===== src/rtl/tartaruga_pkg.sv =====
// rtl/tartaruga_pkg.sv - shared types and constants for the issue controller
// Provides: NUM_REGS, REG_ADDR_W, MAX_INFLIGHT, CNT_W, reg_addr_t, issue_state_t
package tartaruga_pkg;

    localparam int NUM_REGS     = 32;
    localparam int REG_ADDR_W   = 5;
    localparam int MAX_INFLIGHT = 4;
    localparam int CNT_W        = 3;

    typedef logic [REG_ADDR_W-1:0] reg_addr_t;

    typedef enum logic [1:0] {
        RUN   = 2'd0,
        DRAIN = 2'd1,
        FLUSH = 2'd2
    } issue_state_t;

endpackage


===== src/rtl/issue_ctrl_scoreboard.sv =====
// rtl/issue_ctrl_scoreboard.sv - pending-write bits and in-flight writer count
// Ports:
//   clk_i, rstn_i         : clock, synchronous active-low reset
//   set_valid_i/set_addr_i: an issued writer claims a register
//   clr_valid_i/clr_addr_i: writeback retires a register write
//   pending_o             : registered pending bit per architectural register
//   cnt_o                 : number of pending registers
//   err_o                 : one-cycle pulse on a writeback to x0 or a non-pending register
module issue_ctrl_scoreboard
    import tartaruga_pkg::*;
(
    input  logic                clk_i,
    input  logic                rstn_i,
    input  logic                set_valid_i,
    input  reg_addr_t           set_addr_i,
    input  logic                clr_valid_i,
    input  reg_addr_t           clr_addr_i,
    output logic [NUM_REGS-1:0] pending_o,
    output logic [CNT_W-1:0]    cnt_o,
    output logic                err_o
);

    logic [NUM_REGS-1:0] pending_q, pending_d;
    logic [CNT_W-1:0]    cnt_q, cnt_d;
    logic                set_hit, clr_hit;

    always_comb begin
        // x0 is hardwired zero, so it is never claimed and never legitimately retired.
        set_hit = set_valid_i && (set_addr_i != '0);
        clr_hit = clr_valid_i && (clr_addr_i != '0) && pending_q[clr_addr_i];
        err_o   = clr_valid_i && !clr_hit;

        pending_d = pending_q;
        if (set_hit) pending_d[set_addr_i] = 1'b1;
        if (clr_hit) pending_d[clr_addr_i] = 1'b0;

        // Set and clear on the same cycle leave the count unchanged.
        cnt_d = cnt_q + {{(CNT_W-1){1'b0}}, set_hit} - {{(CNT_W-1){1'b0}}, clr_hit};
    end

    always_ff @(posedge clk_i) begin
        if (!rstn_i) begin
            pending_q <= '0;
            cnt_q     <= '0;
        end else begin
            pending_q <= pending_d;
            cnt_q     <= cnt_d;
        end
    end

    assign pending_o = pending_q;
    assign cnt_o     = cnt_q;

endmodule


===== src/rtl/issue_ctrl.sv =====
// rtl/issue_ctrl.sv - scoreboard-based issue controller between decode and execute
// Ports:
//   clk_i, rstn_i      : clock, synchronous active-low reset
//   dec_*              : decoded instruction (valid, sources, destination, fence) and consume strobe
//   issue_valid_o/issue_ready_i : handshake towards execute
//   wb_valid_i/wb_rd_addr_i     : register write retirement
//   flush_i            : kill the instruction in decode
//   fetch_stall_o      : hold fetch while decode is occupied but not consumed
//   inflight_cnt_o     : issued-but-not-retired register writers
//   sb_err_o           : sticky writeback protocol error
module issue_ctrl
    import tartaruga_pkg::*;
(
    input  logic             clk_i,
    input  logic             rstn_i,
    input  logic             dec_valid_i,
    output logic             dec_ready_o,
    input  reg_addr_t        dec_rs1_addr_i,
    input  logic             dec_rs1_used_i,
    input  reg_addr_t        dec_rs2_addr_i,
    input  logic             dec_rs2_used_i,
    input  reg_addr_t        dec_rd_addr_i,
    input  logic             dec_rd_we_i,
    input  logic             dec_fence_i,
    output logic             issue_valid_o,
    input  logic             issue_ready_i,
    input  logic             wb_valid_i,
    input  reg_addr_t        wb_rd_addr_i,
    input  logic             flush_i,
    output logic             fetch_stall_o,
    output logic [CNT_W-1:0] inflight_cnt_o,
    output logic             sb_err_o
);

    issue_state_t        state_q, state_d;
    logic                sb_err_q, sb_err_d;
    logic [NUM_REGS-1:0] pending;
    logic [CNT_W-1:0]    cnt;
    logic                err_pulse;
    logic                hazard, credit_ok, can_issue;

    issue_ctrl_scoreboard u_sb (
        .clk_i       (clk_i),
        .rstn_i      (rstn_i),
        .set_valid_i (dec_ready_o && dec_rd_we_i),
        .set_addr_i  (dec_rd_addr_i),
        .clr_valid_i (wb_valid_i),
        .clr_addr_i  (wb_rd_addr_i),
        .pending_o   (pending),
        .cnt_o       (cnt),
        .err_o       (err_pulse)
    );

    // Registered pending bits only: a consumer of a retiring register waits one
    // extra cycle rather than adding a writeback bypass onto the issue path.
    always_comb begin
        hazard = (dec_rs1_used_i && pending[dec_rs1_addr_i])
               || (dec_rs2_used_i && pending[dec_rs2_addr_i])
               || (dec_rd_we_i && (dec_rd_addr_i != '0) && pending[dec_rd_addr_i]);

        credit_ok = !dec_rd_we_i || (dec_rd_addr_i == '0) || (cnt < CNT_W'(MAX_INFLIGHT));

        can_issue = rstn_i && (state_q == RUN) && dec_valid_i && !flush_i && !hazard
                  && credit_ok && (!dec_fence_i || (cnt == '0));

        issue_valid_o = can_issue;
        dec_ready_o   = can_issue && issue_ready_i;
        fetch_stall_o = rstn_i && dec_valid_i && !dec_ready_o;
    end

    always_comb begin
        state_d  = state_q;
        sb_err_d = sb_err_q || err_pulse;
        if (flush_i) begin
            state_d = FLUSH;
        end else begin
            unique case (state_q)
                RUN:     if (dec_valid_i && dec_fence_i && (cnt != '0)) state_d = DRAIN;
                DRAIN:   if (cnt == '0) state_d = RUN;
                FLUSH:   state_d = RUN;
                default: state_d = RUN;
            endcase
        end
    end

    always_ff @(posedge clk_i) begin
        if (!rstn_i) begin
            state_q  <= RUN;
            sb_err_q <= 1'b0;
        end else begin
            state_q  <= state_d;
            sb_err_q <= sb_err_d;
        end
    end

    assign inflight_cnt_o = cnt;
    assign sb_err_o       = sb_err_q;

endmodule

===== config.mk =====
export PLATFORM = asap7
export DESIGN_NAME = issue_ctrl
export DESIGN_NICKNAME = d
export VERILOG_FILES = /design/src/rtl/tartaruga_pkg.sv /design/src/rtl/issue_ctrl_scoreboard.sv /design/src/rtl/issue_ctrl.sv
export SDC_FILE = /design/constraint.sdc
export NUM_CORES = 1
export LEC_CHECK = 0
export ABC_AREA = 1
export BUFFER_PORTS_ARGS = -buffer_cell BUFx4_ASAP7_75t_R
export CAP_MARGIN = 20
export CORE_MARGIN = 2
export CORE_UTILIZATION = 52
export CORNER = BC
export CTS_CLUSTER_DIAMETER = 25
export CTS_CLUSTER_SIZE = 30
export DETAILED_ROUTE_END_ITERATION = 10
export PLACE_DENSITY = 0.78
export SLEW_MARGIN = 15
export SYNTH_ARGS = -nofsm -noshare
export SYNTH_HDL_FRONTEND = slang
export SYNTH_HIERARCHICAL = 1
export SYNTH_MINIMUM_KEEP_SIZE = 0
export SYNTH_SLANG_ARGS = --single-unit

===== constraint.sdc =====
# times in ps, capacitances in fF
create_clock -name clk_i -period 393 [get_ports clk_i]
set_input_delay 19.65 -clock clk_i [delete_from_list [all_inputs] [get_ports clk_i]]
set_output_delay 19.65 -clock clk_i [all_outputs]
set_load 1 [all_outputs]

======== After elaboration in Yosys (flattened, before gate mapping) ========
Cells that the tools add are included.
cells by class
  $lt $le $gt $ge ......................... 7
  muxes and demuxes ....................... 18
  equality and inequality tests ........... 5
  reduce and logical (&&, ||, !) cells .... 43
  add/sub/neg operators ................... 2
  bitwise gates (word level) .............. 4
operators with widths
  operator              count
  $mux W32              2
  $and A32 B32 Y32      1
  $not A32 Y32          1
  $or A32 B32 Y32       1
  $lt A5 B6 Y1 const B  4
  $logic_and A1 B1 Y1   22
  $bmux W1 S5           4
  $demux W1 S5          2
  $ge A5 B1 Y1 const B  2
  $reduce_bool A5 Y1    2
  $logic_not A1 Y1      6
  $logic_or A1 B1 Y1    6
  $mux W1               6
  $mux W2               3
  $logic_not A5 Y1      1
  $pmux W2 S2           1
  $reduce_and A2 Y1     2
  $add A3 B1 Y3         1
  $logic_not A3 Y1      1
  $lt A3 B3 Y1 const B  1
  $ne A3 B2 Y1 const B  1
  $ne A3 B3 Y1 const B  1
  $reduce_bool A3 Y1    1
  $sub A3 B1 Y3         1
  6 further kinds       6
word-level totals
  bits of input ports ..................... 30
  word-level logic and storage cells ...... 84
  output and inout port bits .............. 7
  register bits after elaboration ......... 38

======== Logic depth before layout (Yosys ltp) ========
Gate-level depths: netlist (run 1).
  depth after elaboration ................. 15
  mapped depth ............................ 20
  depth with buffers taken out ............ 18

======== By module ========
Netlist (run 1), hierarchy kept.
modules (own cells, without submodules)
  module                 times used  area an instance (um2)  sequential area each (um2)  cells each
  issue_ctrl_scoreboard  1           39.308                  9.914                       348
  issue_ctrl             1           26.798                  0.875                       272

======== Least setup slack after synthesis (run 1) ========
No wires, ideal clock.
  kind .................................... register -> register
  start ................................... register u_sb.pending_q[28], in the netlist u_sb/pending_o[28]
  end ..................................... register u_sb.cnt_q[2], in the netlist u_sb/cnt_o[2]
  arrival ................................. 299.6 ps
  cell stages (with the launch flop) ...... 18
  data required time ...................... 380.4 ps
  clock period less this slack ............ 312.2 ps
  setup time .............................. 12.6 ps
  setup slack ............................. 80.8 ps
  cells stage by stage .................... DFFHQNx1 -> INVx1 -> OR2x4 -> AOI21x1 -> AOI21x1 -> NAND2x1 -> AOI21x1 -> OAI21x1 -> NAND3x2 -> NOR3x1 -> INVx1 -> AO21x1 -> INVx1 -> NAND2x1 -> AO21x1 -> FAx1 -> XOR2x2 -> NOR2x1
between the ends
  cells in the longest elaborated chain, start to end .. 14
  elaborated cells between the ends (all ways) .. 23
  those cells by class .................... add/sub (2); mux (8); reduce/logical (13)
ends and longest elaborated chain
  item                                           line                                text
  from (decl)                                    issue_ctrl_scoreboard.sv:23         logic [NUM_REGS-1:0] pending_q, pending_d;
  from (signal assigned)                         issue_ctrl_scoreboard.sv:46         pending_q <= pending_d;
  $bmux W1 S5, on equally long branches          issue_ctrl.sv:57, issue_ctrl.sv:58
  $mux W1, on equally long branches              issue_ctrl.sv:57, issue_ctrl.sv:58
  $logic_and A1 B1 Y1, on equally long branches  issue_ctrl.sv:57, issue_ctrl.sv:58
  $logic_or A1 B1 Y1                             issue_ctrl.sv:58                    || (dec_rs2_used_i && pending[dec_rs2_addr_i])
  $logic_or A1 B1 Y1                             issue_ctrl.sv:59                    || (dec_rd_we_i && (dec_rd_addr_i != '0) && pending[dec_rd_addr_i]);
  $logic_not A1 Y1                               issue_ctrl.sv:63                    can_issue = rstn_i && (state_q == RUN) && dec_valid_i && !flush_i && !hazard
  $logic_and A1 B1 Y1                            issue_ctrl.sv:63
  $logic_and A1 B1 Y1 (2 in series)              issue_ctrl.sv:64                    && credit_ok && (!dec_fence_i || (cnt == '0));
  $logic_and A1 B1 Y1                            issue_ctrl.sv:67                    dec_ready_o = can_issue && issue_ready_i;
  $logic_and A1 B1 Y1                            issue_ctrl.sv:45                    .set_valid_i (dec_ready_o && dec_rd_we_i),
  $logic_and A1 B1 Y1                            issue_ctrl_scoreboard.sv:29         set_hit = set_valid_i && (set_addr_i != '0);
  $add A3 B1 Y3                                  issue_ctrl_scoreboard.sv:38         cnt_d = cnt_q + {{(CNT_W-1){1'b0}}, set_hit} - {{(CNT_W-1){1'b0}}, clr_hit};
  $sub A3 B1 Y3 (*)                              issue_ctrl_scoreboard.sv:38
  to (signal assigned)                           issue_ctrl_scoreboard.sv:47         cnt_q <= cnt_d;
  to (decl)                                      issue_ctrl_scoreboard.sv:24         logic [CNT_W-1:0] cnt_q, cnt_d;
Mark *: on every way between the ends. The rest lies on a longest branch, timed or not. The select of a mux whose other input is x is not followed.
A chain may end at the register's enable or synchronous reset.

======== Worst setup path after layout (run 1) ========
  start ................................... register u_sb.pending_q[13], in the netlist u_sb/pending_o[13]
  end ..................................... register u_sb.cnt_q[2], in the netlist u_sb/cnt_o[2]
Same word-level chain as after synthesis.

==> results of run 1 <==
==> path summary, 6_finish.rpt <==
check | from | endpoint | slack (ps) | cells past startpoint
max | u_sb/pending_o[13] | u_sb/cnt_o[2] | 58 | 18
max reg2reg | u_sb/pending_o[13] | u_sb/cnt_o[2] | 58 | 18
min | flush_i | state_q[1] | 8 | 3
min reg2reg | u_sb/cnt_o[0] | u_sb/cnt_o[0] | 43 | 2
==> per-stage QoR <==
| stage | power (mW) | util, % | setup slack (ps) |
|---|---|---|---|
| 6_report | 0.325 | 56.4 | 58.3 |
| 3_3_place_gp | 0.241 | 55.7 | 46.8 |
| 3_5_place_dp | 0.242 | 55.7 | 39.7 |
| 4_1_cts | 0.325 | 56.4 | 60.8 |
| 5_1_grt | 0.333 | 56.4 | 45.3 |
| 2_1_floorplan | 0.229 | - | 80.8 |
==> power groups by stage <==
| stage | Sequential (mW) | Clock [mW] | Combinational [mW] |
|---|---|---|---|
| floorplan | 0.148 | 0 | 0.0817 |
| global placement | 0.148 | 0 | 0.0935 |
| detailed placement | 0.148 | 0 | 0.0945 |
| CTS | 0.143 | 0.0877 | 0.0950 |
| global route | 0.142 | 0.0917 | 0.0991 |
| finish | 0.142 | 0.0871 | 0.0953 |
==> layout by cell type (no fill, tap or decap), drive strengths merged, types with 19 or more instances in the layout <==
cell / instances
OAI21: 75
OA21: 19
NOR2: 75
AND2: 21
NAND2: 75
BUF: 49
OA211: 23
AOI21: 65
AO21: 37
INV: 112
DFFHQN: 37
==> sequential cells by signal (all words and copies together) (netlist names) <==
name / flops
u_sb/cnt_o: 3
u_sb/pending_o: 31
sb_err_o: 1
state_q: 2
==> what timing repair did <==
| action | CTS | global route |
|---|---|---|
| endpoints found under the hold margin | 1 | 0 |
| endpoints found under the setup margin | 0 | 0 |
| setup buffers | 0 | 0 |
| hold buffers | 1 | 0 |
==> critical path, delay by kind of cell, from the launching register on <==
family          cells  cell delay, ps
simple gates        8             116
flops               1              41
compound gates      5              73
xor+xnor            1              23
fa+ha+maj           1              16
buf+inv             3              53
==> layer usage <==
layer	up-vias	global-route usage, %	share of wire, %	routed length (µm)
M1	2051	-	-	-
M2	2847	19.0	37	569
M3	324	16.7	49	755
M4	30	1.86	11	174
M5	0	1.80	2.6	40
M6	0	0	0	0
M7	-	0	0	0
==> kinds of logic after synthesis <==
family	count (synthesis)
AO/OA/AOI/OAI	229
adder cells (fa/ha/maj)	1
buffers and inverters	140
XOR/XNOR	2
AND/OR/NAND/NOR	210
other	1
flip-flops	37
==> layout make-up <==
type	count	area (µm²)	share of cell area (%)
multi-input cells	442	46.4	66.6
flip-flops and latches	37	10.8	15.5
inverters	112	5.26	7.55
repair buffers	41	4.10	5.87
well taps	82	2.39	3.43
clock buffers	8	0.729	1.05
tie cells	1	0.0437	0.0627
==> summary.md, run 1 <==
## Timing
* 2990 MHz — maximum clock frequency
* 102 ps — actual transition at the worst max-transition pin
* 0 — count of endpoints failing setup in the final report
* false — RSZ-0062 raised after global routing
* 0 — Slew Limit Fails
* 85.2% — share of the clock period used by the worst path
* 0 ps — total negative setup slack
* 335 ps — minimum clock period
* 8.34 ps — worst hold margin
* 68.1% — Slew HR
* 0 — final hold violation count
* 2.44 ps — setup skew after layout

## Pwr
* 26.8% — power share of the clock group
* 4660 nW/µm² — PwrDens
* 34.2% — switching part of the total power
* 214 µW — Int Pwr
* 44.8 nW — static leakage power
* 29.3% — combinational share of power
* 111 µW — Psw
* 2540 µV — peak supply drop
* 43.9% — proportion of power drawn by flip-flops and latches

## Synth
* 620 — number of cells produced by synthesis
* 33 — YS warnings
* 0.107 µm² — Post-Syn Area per Cell
* 39.1% — synthesized-area fraction occupied by ao, oa, aoi and oai cells
* 37 — number of storage elements in the synthesis netlist
* 16.3% — Seq/Total Area, Yosys
* INVx1_ASAP7_75t_R — top-count cell post-synth
* DFFHQNx1_ASAP7_75t_R 16%, OAI21x1_ASAP7_75t_R 13%, AOI21x1_ASAP7_75t_R 11% — top cells by area, synth
* 0.309% — post-synthesis adder-cell area fraction
* 33 — Netlist cell types
* 0.485% — xor/xnor share of the synthesized area
* 16.3% — Yosys top cell area share
* 66.1 µm² — area of the mapped netlist
* 651 — Mapped Nets
* 30.3% — simple-gate portion of the synthesized area
* 101 x INVx1_ASAP7_75t_R, 75 x OAI21x1_ASAP7_75t_R, 72 x NAND2x1_ASAP7_75t_R — commonest cells in the synthesized netlist
* compound AO/OA/AOI/OAI gates — main combinational cell family by area after synthesis
* DFFHQNx1_ASAP7_75t_R — Post-synth top flop
* 0% — proportion of synthesized flip-flops having asynchronous set or reset
* DFFHQNx1_ASAP7_75t_R — post-synthesis cell type with the largest combined area

## CTS
* BUFx4_ASAP7_75t_R — master cell of the clock root buffer
* done — clock tree from TritonCTS
* 16 ps — clock-pin slew reported for the worst setup and hold paths after clock tree synthesis
* 42 ps — worst skew pair latency
* 5 — TritonCTS Buffers
* 2 — H-Tree Depth
* 0 — cells resized by post-CTS repair
* 37 — sink count of the clock tree
* 2 — number of buffers between clock root and the deepest sink

## Run status
* completed — outcome

## Setup path
* register — Critical Path End Type
* INVx1 -> NOR2x1 -> OAI21x1 -> NOR2x1 -> NOR2x1 -> OAI21x1 -> NAND2x1 -> OAI21x1 -> NAND3x2 -> NOR3x1 -> INVx1 -> AO21x1 -> INVx1 -> NAND2x1 -> AO21x1 -> FAx1 -> XOR2x2 -> NOR2x1 — CP cell instances
* 6 — worst-path fanout max
* 425 ps — Req. time, crit path
* reg2reg — classification of the worst setup path
* 367 ps — arrival time at the worst endpoint
* DFFHQNx1_ASAP7_75t_R — Max stage delay cell, worst path
* 41 ps — highest cell delay on the worst timing path
* register — nature of the critical path startpoint
* NOR2x1_ASAP7_75t_R — cell occurring most often along the worst timing path

## Floorplan
* 124 µm² — standard cell core area
* 233 µm² — area of the die
* 37 — count of pins on the block boundary
* 53.4% — Starting Density
* 15.3 µm — die width
* 15.3 µm — die height
* 41 — standard-cell row count

## Placement
* 714 — instance count after placement with tap cells included
* 0.600 — routability cong.
* 1230 µm — placed wire-length estimate after detailed placement
* 68.9 µm² — placed cell area
* 36 — number of buffer cells added on primary ports

## Drt
* 1540 µm — wirelength, routed
* 2.13 µm — routed wirelength normalized by instance count
* 5252 — number of vias in the routed layout
* 7.26 — detail-routed via count per cell
* 0 — DRC
* 0 — final antenna-violating net count
* 6 — router iterations before antenna repair
* 162 — iteration-0 DRC count of the detailed router

## Global routing
* 0 — total congestion overflow
* 31 — largest net degree at the start of global routing
* 8.14% — Total GRT Usage
* 4859 — number of global-route vias before repair
* 2450 µm — first-pass GRT wire length

## Finish
* 723 — non-filler cells in the finished layout
* 5.49% — area growth from synthesis to layout
* 671 — Nets
* 69.7 µm² — finished layout cell area
* 0 — antenna diode instance count
* 709 — number of fill cells in the layout
* 22.9% — share of layout cells above drive strength 1

## Hold path
* in2reg — class of the worst hold path

## Flow run
* 0 — count of max-cap constraint violations

No activity file was read; power rests on OpenSTA's default activity.
==> run 2, diff against run 1 <==
==> constraint.sdc (replaced) <==
# times in ps, capacitances in fF
create_clock -name clk_i -period 393 [get_ports clk_i]
set_input_delay 98.25 -clock clk_i [delete_from_list [all_inputs] [get_ports clk_i]]
set_output_delay 98.25 -clock clk_i [all_outputs]
set_load 1 [all_outputs]
==> summary.md, run 2 (synthesis gave the netlist of run 1 again) <==
## Finish
* 0 — antenna diode instance count, unchanged
* 24.3% — share of layout cells above drive strength 1, +1.4 points
* 685 — Nets, +2.1%
* 8.09% — area growth from synthesis to layout
* 31 — max reg flops, unchanged
* INVx1_ASAP7_75t_R — most frequent standard cell in the layout excluding fill and tap cells
* 735 — non-filler cells in the finished layout, +1.7%
* 101 x INVx1_ASAP7_75t_R, 75 x OAI21x1_ASAP7_75t_R, 72 x NAND2x1_ASAP7_75t_R — most frequent cells in the layout

## Pwr
* 28.2% — power share of the clock group, +1.4 points
* 4730 nW/µm² — PwrDens, +1.5%
* 29.7% — combinational share of power, +0.4 points
* 3310 µV — peak supply drop, +31%
* 33.2% — switching part of the total power, -0.97 points
* 226 µW — Int Pwr, +5.5%
* 338 µW — post-route total power, +4.0%
* 112 µW — Psw, +1.0%
* 42.2% — proportion of power drawn by flip-flops and latches, -1.7 points
* 46.6 nW — static leakage power, +4.0%

## CTS
* 16 ps — clock-pin slew reported for the worst setup and hold paths after clock tree synthesis, about the same
* 37 — sink count of the clock tree, unchanged
* done — clock tree from TritonCTS
* 42 ps — worst skew pair latency, about the same
* 0 — number of buffers inserted for hold repair after clock tree synthesis, -1
* BUFx4_ASAP7_75t_R — master cell of the clock root buffer
* 0 — cells resized by post-CTS repair, unchanged
* 0 — number of setup buffers added after CTS, unchanged
* 2 — number of buffers between clock root and the deepest sink, unchanged
* 2 — H-Tree Depth, unchanged
* 5 — TritonCTS Buffers, unchanged

## Drt
* 4 — router iterations before antenna repair, -2
* 2.10 µm — routed wirelength normalized by instance count, -1.1%
* 762 µm — wire length on M3, +0.93%
* 7.17 — detail-routed via count per cell, -1.3%
* M5 — highest metal layer with signal wires
* 1550 µm — wirelength, routed, +0.52%
* 0 — DRC, unchanged
* 208 µm — WL M4, +20%
* 535 µm — sum of routed wire segments on M2, -6.0%
* 185 — iteration-0 DRC count of the detailed router, +14%
* 5270 — number of vias in the routed layout, +0.34%
* 0 — final antenna-violating net count, unchanged

## Setup path
* 281 ps — arrival time at the worst endpoint, -86 ps
* input pin — nature of the critical path startpoint
* 17 — R2R cell count, -1
* in2out — classification of the worst setup path
* dec_rs1_addr_i[0] — startpoint of the most critical setup path
* 78 ps — slack of the worst reg-to-reg path, +20 ps
* AO21x1_ASAP7_75t_R — Max stage delay cell, worst path
* 5 — buffers and inverters on the worst path, +2
* u_sb/pending_o[28] — startpoint of the worst-slack reg-to-reg timing path
* BUFx4 -> INVx1 -> BUFx6f -> NAND2x1 -> AO21x1 -> AOI21x1 -> OAI21x1 -> AOI21x1 -> OAI21x1 -> NAND3x2 -> BUFx3 -> NOR2x1 -> BUFx4 — CP cell instances
* 21 ps — highest cell delay on the worst timing path, -19 ps
* dec_ready_o — crit path capture
* 295 ps — Req. time, crit path, -130 ps
* u_sb/cnt_o[2] — FF-to-FF End
* output pin — Critical Path End Type
* buffers and inverters — crit-path leading delay family
* 11 — worst-path fanout max, +5
* 13 — cell depth of the worst setup path, -5

## Timing
* 0 — Slew Limit Fails, unchanged
* 79.9 ps — actual transition at the worst max-transition pin, -22.2 ps
* 75.0% — Slew HR, +6.9 points
* 96.5% — share of the clock period used by the worst path, +11 points
* 379 ps — minimum clock period, +44.6 ps
* 0 — final hold violation count, unchanged
* 0 — count of endpoints failing setup in the final report, unchanged
* 2.00 ps — setup skew after layout, -0.438 ps
* 2640 MHz — maximum clock frequency, -12%
* false — RSZ-0062 raised after global routing

## Global routing
* 4753 — number of global-route vias before repair, -2.2%
* 8.07% — Total GRT Usage, -0.075 points
* 31 — largest net degree at the start of global routing, unchanged
* 2420 µm — first-pass GRT wire length, -1.5%
* 0 — total congestion overflow, unchanged

## Placement
* 36 — number of buffer cells added on primary ports, unchanged
* 0.622 — routability cong., +3.7%
* 729 — instance count after placement with tap cells included, +2.1%
* 1240 µm — placed wire-length estimate after detailed placement, +0.75%

## Run status
* completed — outcome

## Floorplan
* 41 — standard-cell row count, unchanged
* 15.3 µm — die width, unchanged
* 233 µm² — area of the die, unchanged
* 37 — count of pins on the block boundary, unchanged
* 53.4% — Starting Density, unchanged
* 15.3 µm — die height, unchanged
* 124 µm² — standard cell core area, unchanged

## Flow run
* 0 — count of max-cap constraint violations, unchanged

## Hold path
* reg2reg — class of the worst hold path

==> run 2: stage by stage <==
stage | hold WS, ps | worst slack [ps] | setup TNS [ps] | instance area (µm²) | utilization, %
floorplan | 41.9 | 9.12 | 0 | 66.1 | -
global placement | 43.0 | 6.11 | 0 | 70.7 | 57.1
detailed placement | 44.0 | -1.40 | -1.40 | 70.7 | 57.1
CTS | 44.3 | 14.0 | 0 | 71.5 | 57.7
global route | 46.7 | 4.50 | 0 | 71.5 | 57.7
finish | 43.9 | 13.7 | 0 | 71.5 | 57.7
==> run 2: tightest hold or removal path, cell delays in order (launching register included) <==
cell and delay (ps):
DFFHQNx1_ASAP7_75t_R 41, OAI21x1_ASAP7_75t_R 8, AOI21x1_ASAP7_75t_R 7
==> run 2: how the worst min path moves through the flow <==
stage	from	endpoint	slack [ps]	cells after the start
floorplan	u_sb/cnt_o[0]	u_sb/cnt_o[0]	42	2
global placement	u_sb/cnt_o[0]	u_sb/cnt_o[0]	43	2
detailed placement	u_sb/cnt_o[0]	u_sb/cnt_o[0]	44	2
CTS	u_sb/cnt_o[0]	u_sb/cnt_o[0]	44	2
global route	u_sb/cnt_o[0]	u_sb/cnt_o[0]	47	2
finish	u_sb/cnt_o[0]	u_sb/cnt_o[0]	44	2
==> run 2: cell type report <==
class,count,area [µm²]
Fill cell,660,52.3
Timing Repair Buffer,55,5.80
Clock buffer,6,0.744
Tie cell,1,0.0437
Sequential cell,37,10.8
Tap cell,82,2.39
Inverter,112,5.26
Multi-Input combinational cell,442,46.4
==> run 2: routing by layer <==
| layer | vias to the layer above | global-route usage, % |
|---|---|---|
| M1 | 2077 | - |
| M6 | 0 | 0 |
| M7 | - | 0 |
| M5 | 0 | 1.70 |
| M3 | 361 | 16.6 |
| M4 | 30 | 2.08 |
| M2 | 2802 | 18.6 |
==> run 2: power by group through the flow <==
stage	clock network (mW)	registers [mW]	logic, mW
2_1_floorplan	0	0.148	0.0817
4_1_cts	0.0954	0.143	0.0999
3_3_place_gp	0	0.148	0.0989
6_report	0.0952	0.142	0.100
3_5_place_dp	0	0.148	0.0996
5_1_grt	0.0990	0.142	0.104
==> run 3, diff against run 2 <==
Settings changed: CORE_UTILIZATION 52 to 27, PLACE_DENSITY 0.78 to 0.5.
==> summary.md, run 3 (synthesis gave the netlist of run 1 again) <==
## Floorplan
* 19.6 µm — die height, +29%
* 37 — count of pins on the block boundary, unchanged
* 386 µm² — area of the die, +65%
* 19.6 µm — die width, +29%
* 57 — standard-cell row count, +39%
* 239 µm² — standard cell core area, +93%
* 27.6% — Starting Density, -26 points

## Setup path
* output pin — Critical Path End Type
* in2out — classification of the worst setup path
* BUFx3_ASAP7_75t_R — Max stage delay cell, worst path
* BUFx4 -> BUFx3 -> NAND2x1 -> AOI21x1 -> NOR2x1 -> NOR2x1 -> OAI21x1 -> NAND2x1 -> OAI21x1 -> NAND3x2 -> BUFx3 -> NOR2x1 -> BUFx4 — CP cell instances
* 9 — worst-path fanout max, -2
* u_sb/pending_o[16] — startpoint of the worst-slack reg-to-reg timing path
* dec_rd_addr_i[0] — startpoint of the most critical setup path
* 24 ps — highest cell delay on the worst timing path, +2 ps
* NOR2x1_ASAP7_75t_R — cell occurring most often along the worst timing path
* input pin — nature of the critical path startpoint
* 295 ps — Req. time, crit path, about the same
* 282 ps — arrival time at the worst endpoint, about the same

## Finish
* 24.8% — share of layout cells above drive strength 1, +0.46 points
* 46.4 µm² — area occupied by multi-input gates, unchanged
* 689 — Nets, +0.58%
* 0 — antenna diode instance count, unchanged
* INVx1_ASAP7_75t_R — most frequent standard cell in the layout excluding fill and tap cells
* 10.2% — area growth from synthesis to layout
* 1216 — number of fill cells in the layout, +84%
* 10.8 µm² — storage element area, unchanged
* 101 x INVx1_ASAP7_75t_R, 75 x OAI21x1_ASAP7_75t_R, 72 x NAND2x1_ASAP7_75t_R — most frequent cells in the layout
* 31 — max reg flops, unchanged

## Pwr
* 47.2 nW — static leakage power, +1.4%
* 1320 µV — peak supply drop, -60%
* 4680 nW/µm² — PwrDens, -1.1%

## Drt
* 0 — final antenna-violating net count, unchanged
* 6.66 — detail-routed via count per cell, -7.1%
* 798 µm — wire length on M3, +4.7%
* 2.26 µm — routed wirelength normalized by instance count, +7.5%
* M5 — highest metal layer with signal wires
* 0 — DRC, unchanged
* 770 µm — sum of routed wire segments on M2, +44%
* 5137 — number of vias in the routed layout, -2.5%
* 127 µm — WL M4, -39%
* 1750 µm — wirelength, routed, +13%
* 79 — iteration-0 DRC count of the detailed router, -57%
* 4 — router iterations before antenna repair, unchanged

## Timing
* 2630 MHz — maximum clock frequency, -0.33%
* false — RSZ-0062 raised after global routing
* 381 ps — minimum clock period, +1.24 ps
* 0 — final hold violation count, unchanged
* 74.4% — Slew HR, -0.61 points
* 81.8 ps — actual transition at the worst max-transition pin, +1.96 ps
* 0 — count of endpoints failing setup in the final report, unchanged
* 2.92 ps — setup skew after layout, +0.919 ps
* 0 — Slew Limit Fails, unchanged
* 0 ps — total negative setup slack, unchanged
* 12.4 ps — Worst Slack Setup Final, -1.24 ps
* 96.8% — share of the clock period used by the worst path, +0.31 points

## Run status
* completed — outcome

## Flow run
* 0 — count of max-cap constraint violations, unchanged

## Hold path
* u_sb/cnt_o[0] — worst min-delay path startpoint
* reg2reg — class of the worst hold path

## CTS
* 0 — cells resized by post-CTS repair, unchanged
* 37 — sink count of the clock tree, unchanged
* 42 ps — worst skew pair latency, about the same
* 2 — H-Tree Depth, unchanged
* 2 — number of buffers between clock root and the deepest sink, unchanged
* BUFx4_ASAP7_75t_R — master cell of the clock root buffer
* 0 — number of buffers inserted for hold repair after clock tree synthesis, unchanged
* 17 ps — clock-pin slew reported for the worst setup and hold paths after clock tree synthesis, about the same
* done — clock tree from TritonCTS
* 5 — TritonCTS Buffers, unchanged
* 0 — number of setup buffers added after CTS, unchanged

## Placement
* 36 — number of buffer cells added on primary ports, unchanged
* 0.0301 ps — setup slack after placement, +1.43 ps
* 1410 µm — placed wire-length estimate after detailed placement, +13%
* 0.567 — routability cong., -8.8%

## Global routing
* 2690 µm — first-pass GRT wire length, +11%
* 0 — total congestion overflow, unchanged
* 5.49% — Total GRT Usage, -2.6 points
* 30 — largest net degree at the start of global routing, -3.2%
* 4766 — number of global-route vias before repair, +0.27%

## run 3: cell count changes in the layout (fill, tap and decap cells not counted)
cell and change:
BUFx6f_ASAP7_75t_R +2, BUFx3_ASAP7_75t_R +2
## run 3: final cells by class
class	count	area share, %
inverter	112	7.22
clock buffer	6	1.02
timing repair buffer	59	8.61
multi-input combinational	442	63.7
tap	114	4.56
sequential	37	14.8
tie	1	0.0600
## run 3: worst max-delay path: cells and delay by family
kind            cells  cell delay [ps]
compound gates      3               36
buf+inv             4               80
simple gates        6               65
## run 3: metrics by stage
| step | hold slack, ps | util [%] | std cells | total power, mW | instance area, µm² |
|---|---|---|---|---|---|
| final | 43.3 | 30.4 | 771 | 0.341 | 72.9 |
| after global routing | 45.1 | 30.4 | 771 | 0.351 | 72.9 |
| after CTS | 43.7 | 30.4 | 771 | 0.343 | 72.9 |
| after detailed placement | 43.4 | 30.1 | 765 | 0.250 | 72.1 |
| after global placement | 44.0 | 30.1 | 765 | 0.250 | 72.1 |
| after floorplan | 41.9 | - | 620 | 0.229 | 66.1 |
## run 3: worst paths after layout
check / to / slack (ps) / cells after the start
worst max-delay path: dec_ready_o / 12 / 13
worst min-delay path: u_sb/cnt_o[0] / 43 / 2
worst max register to register: u_sb/cnt_o[2] / 83 / 18
worst min register to register: u_sb/cnt_o[0] / 43 / 2
## run 3: power breakdown
part | total (mW) | leakage [nW] | internal, mW | switching (mW)
combinational | 0.102 | 40.5 | 0.0367 | 0.0652
sequential | 0.142 | 6.09 | 0.142 | 0.000337
clock | 0.0965 | 0.609 | 0.0477 | 0.0488
total | 0.341 | 47.2 | 0.226 | 0.114
## run 3: layer usage
metal / vias up / global-route usage, %
M2: 2801 / 13.7
M7: - / 0
M6: 0 / 0
M5: 0 / 1.18
M3: 221 / 10.3
M1: 2085 / -
M4: 30 / 1.51
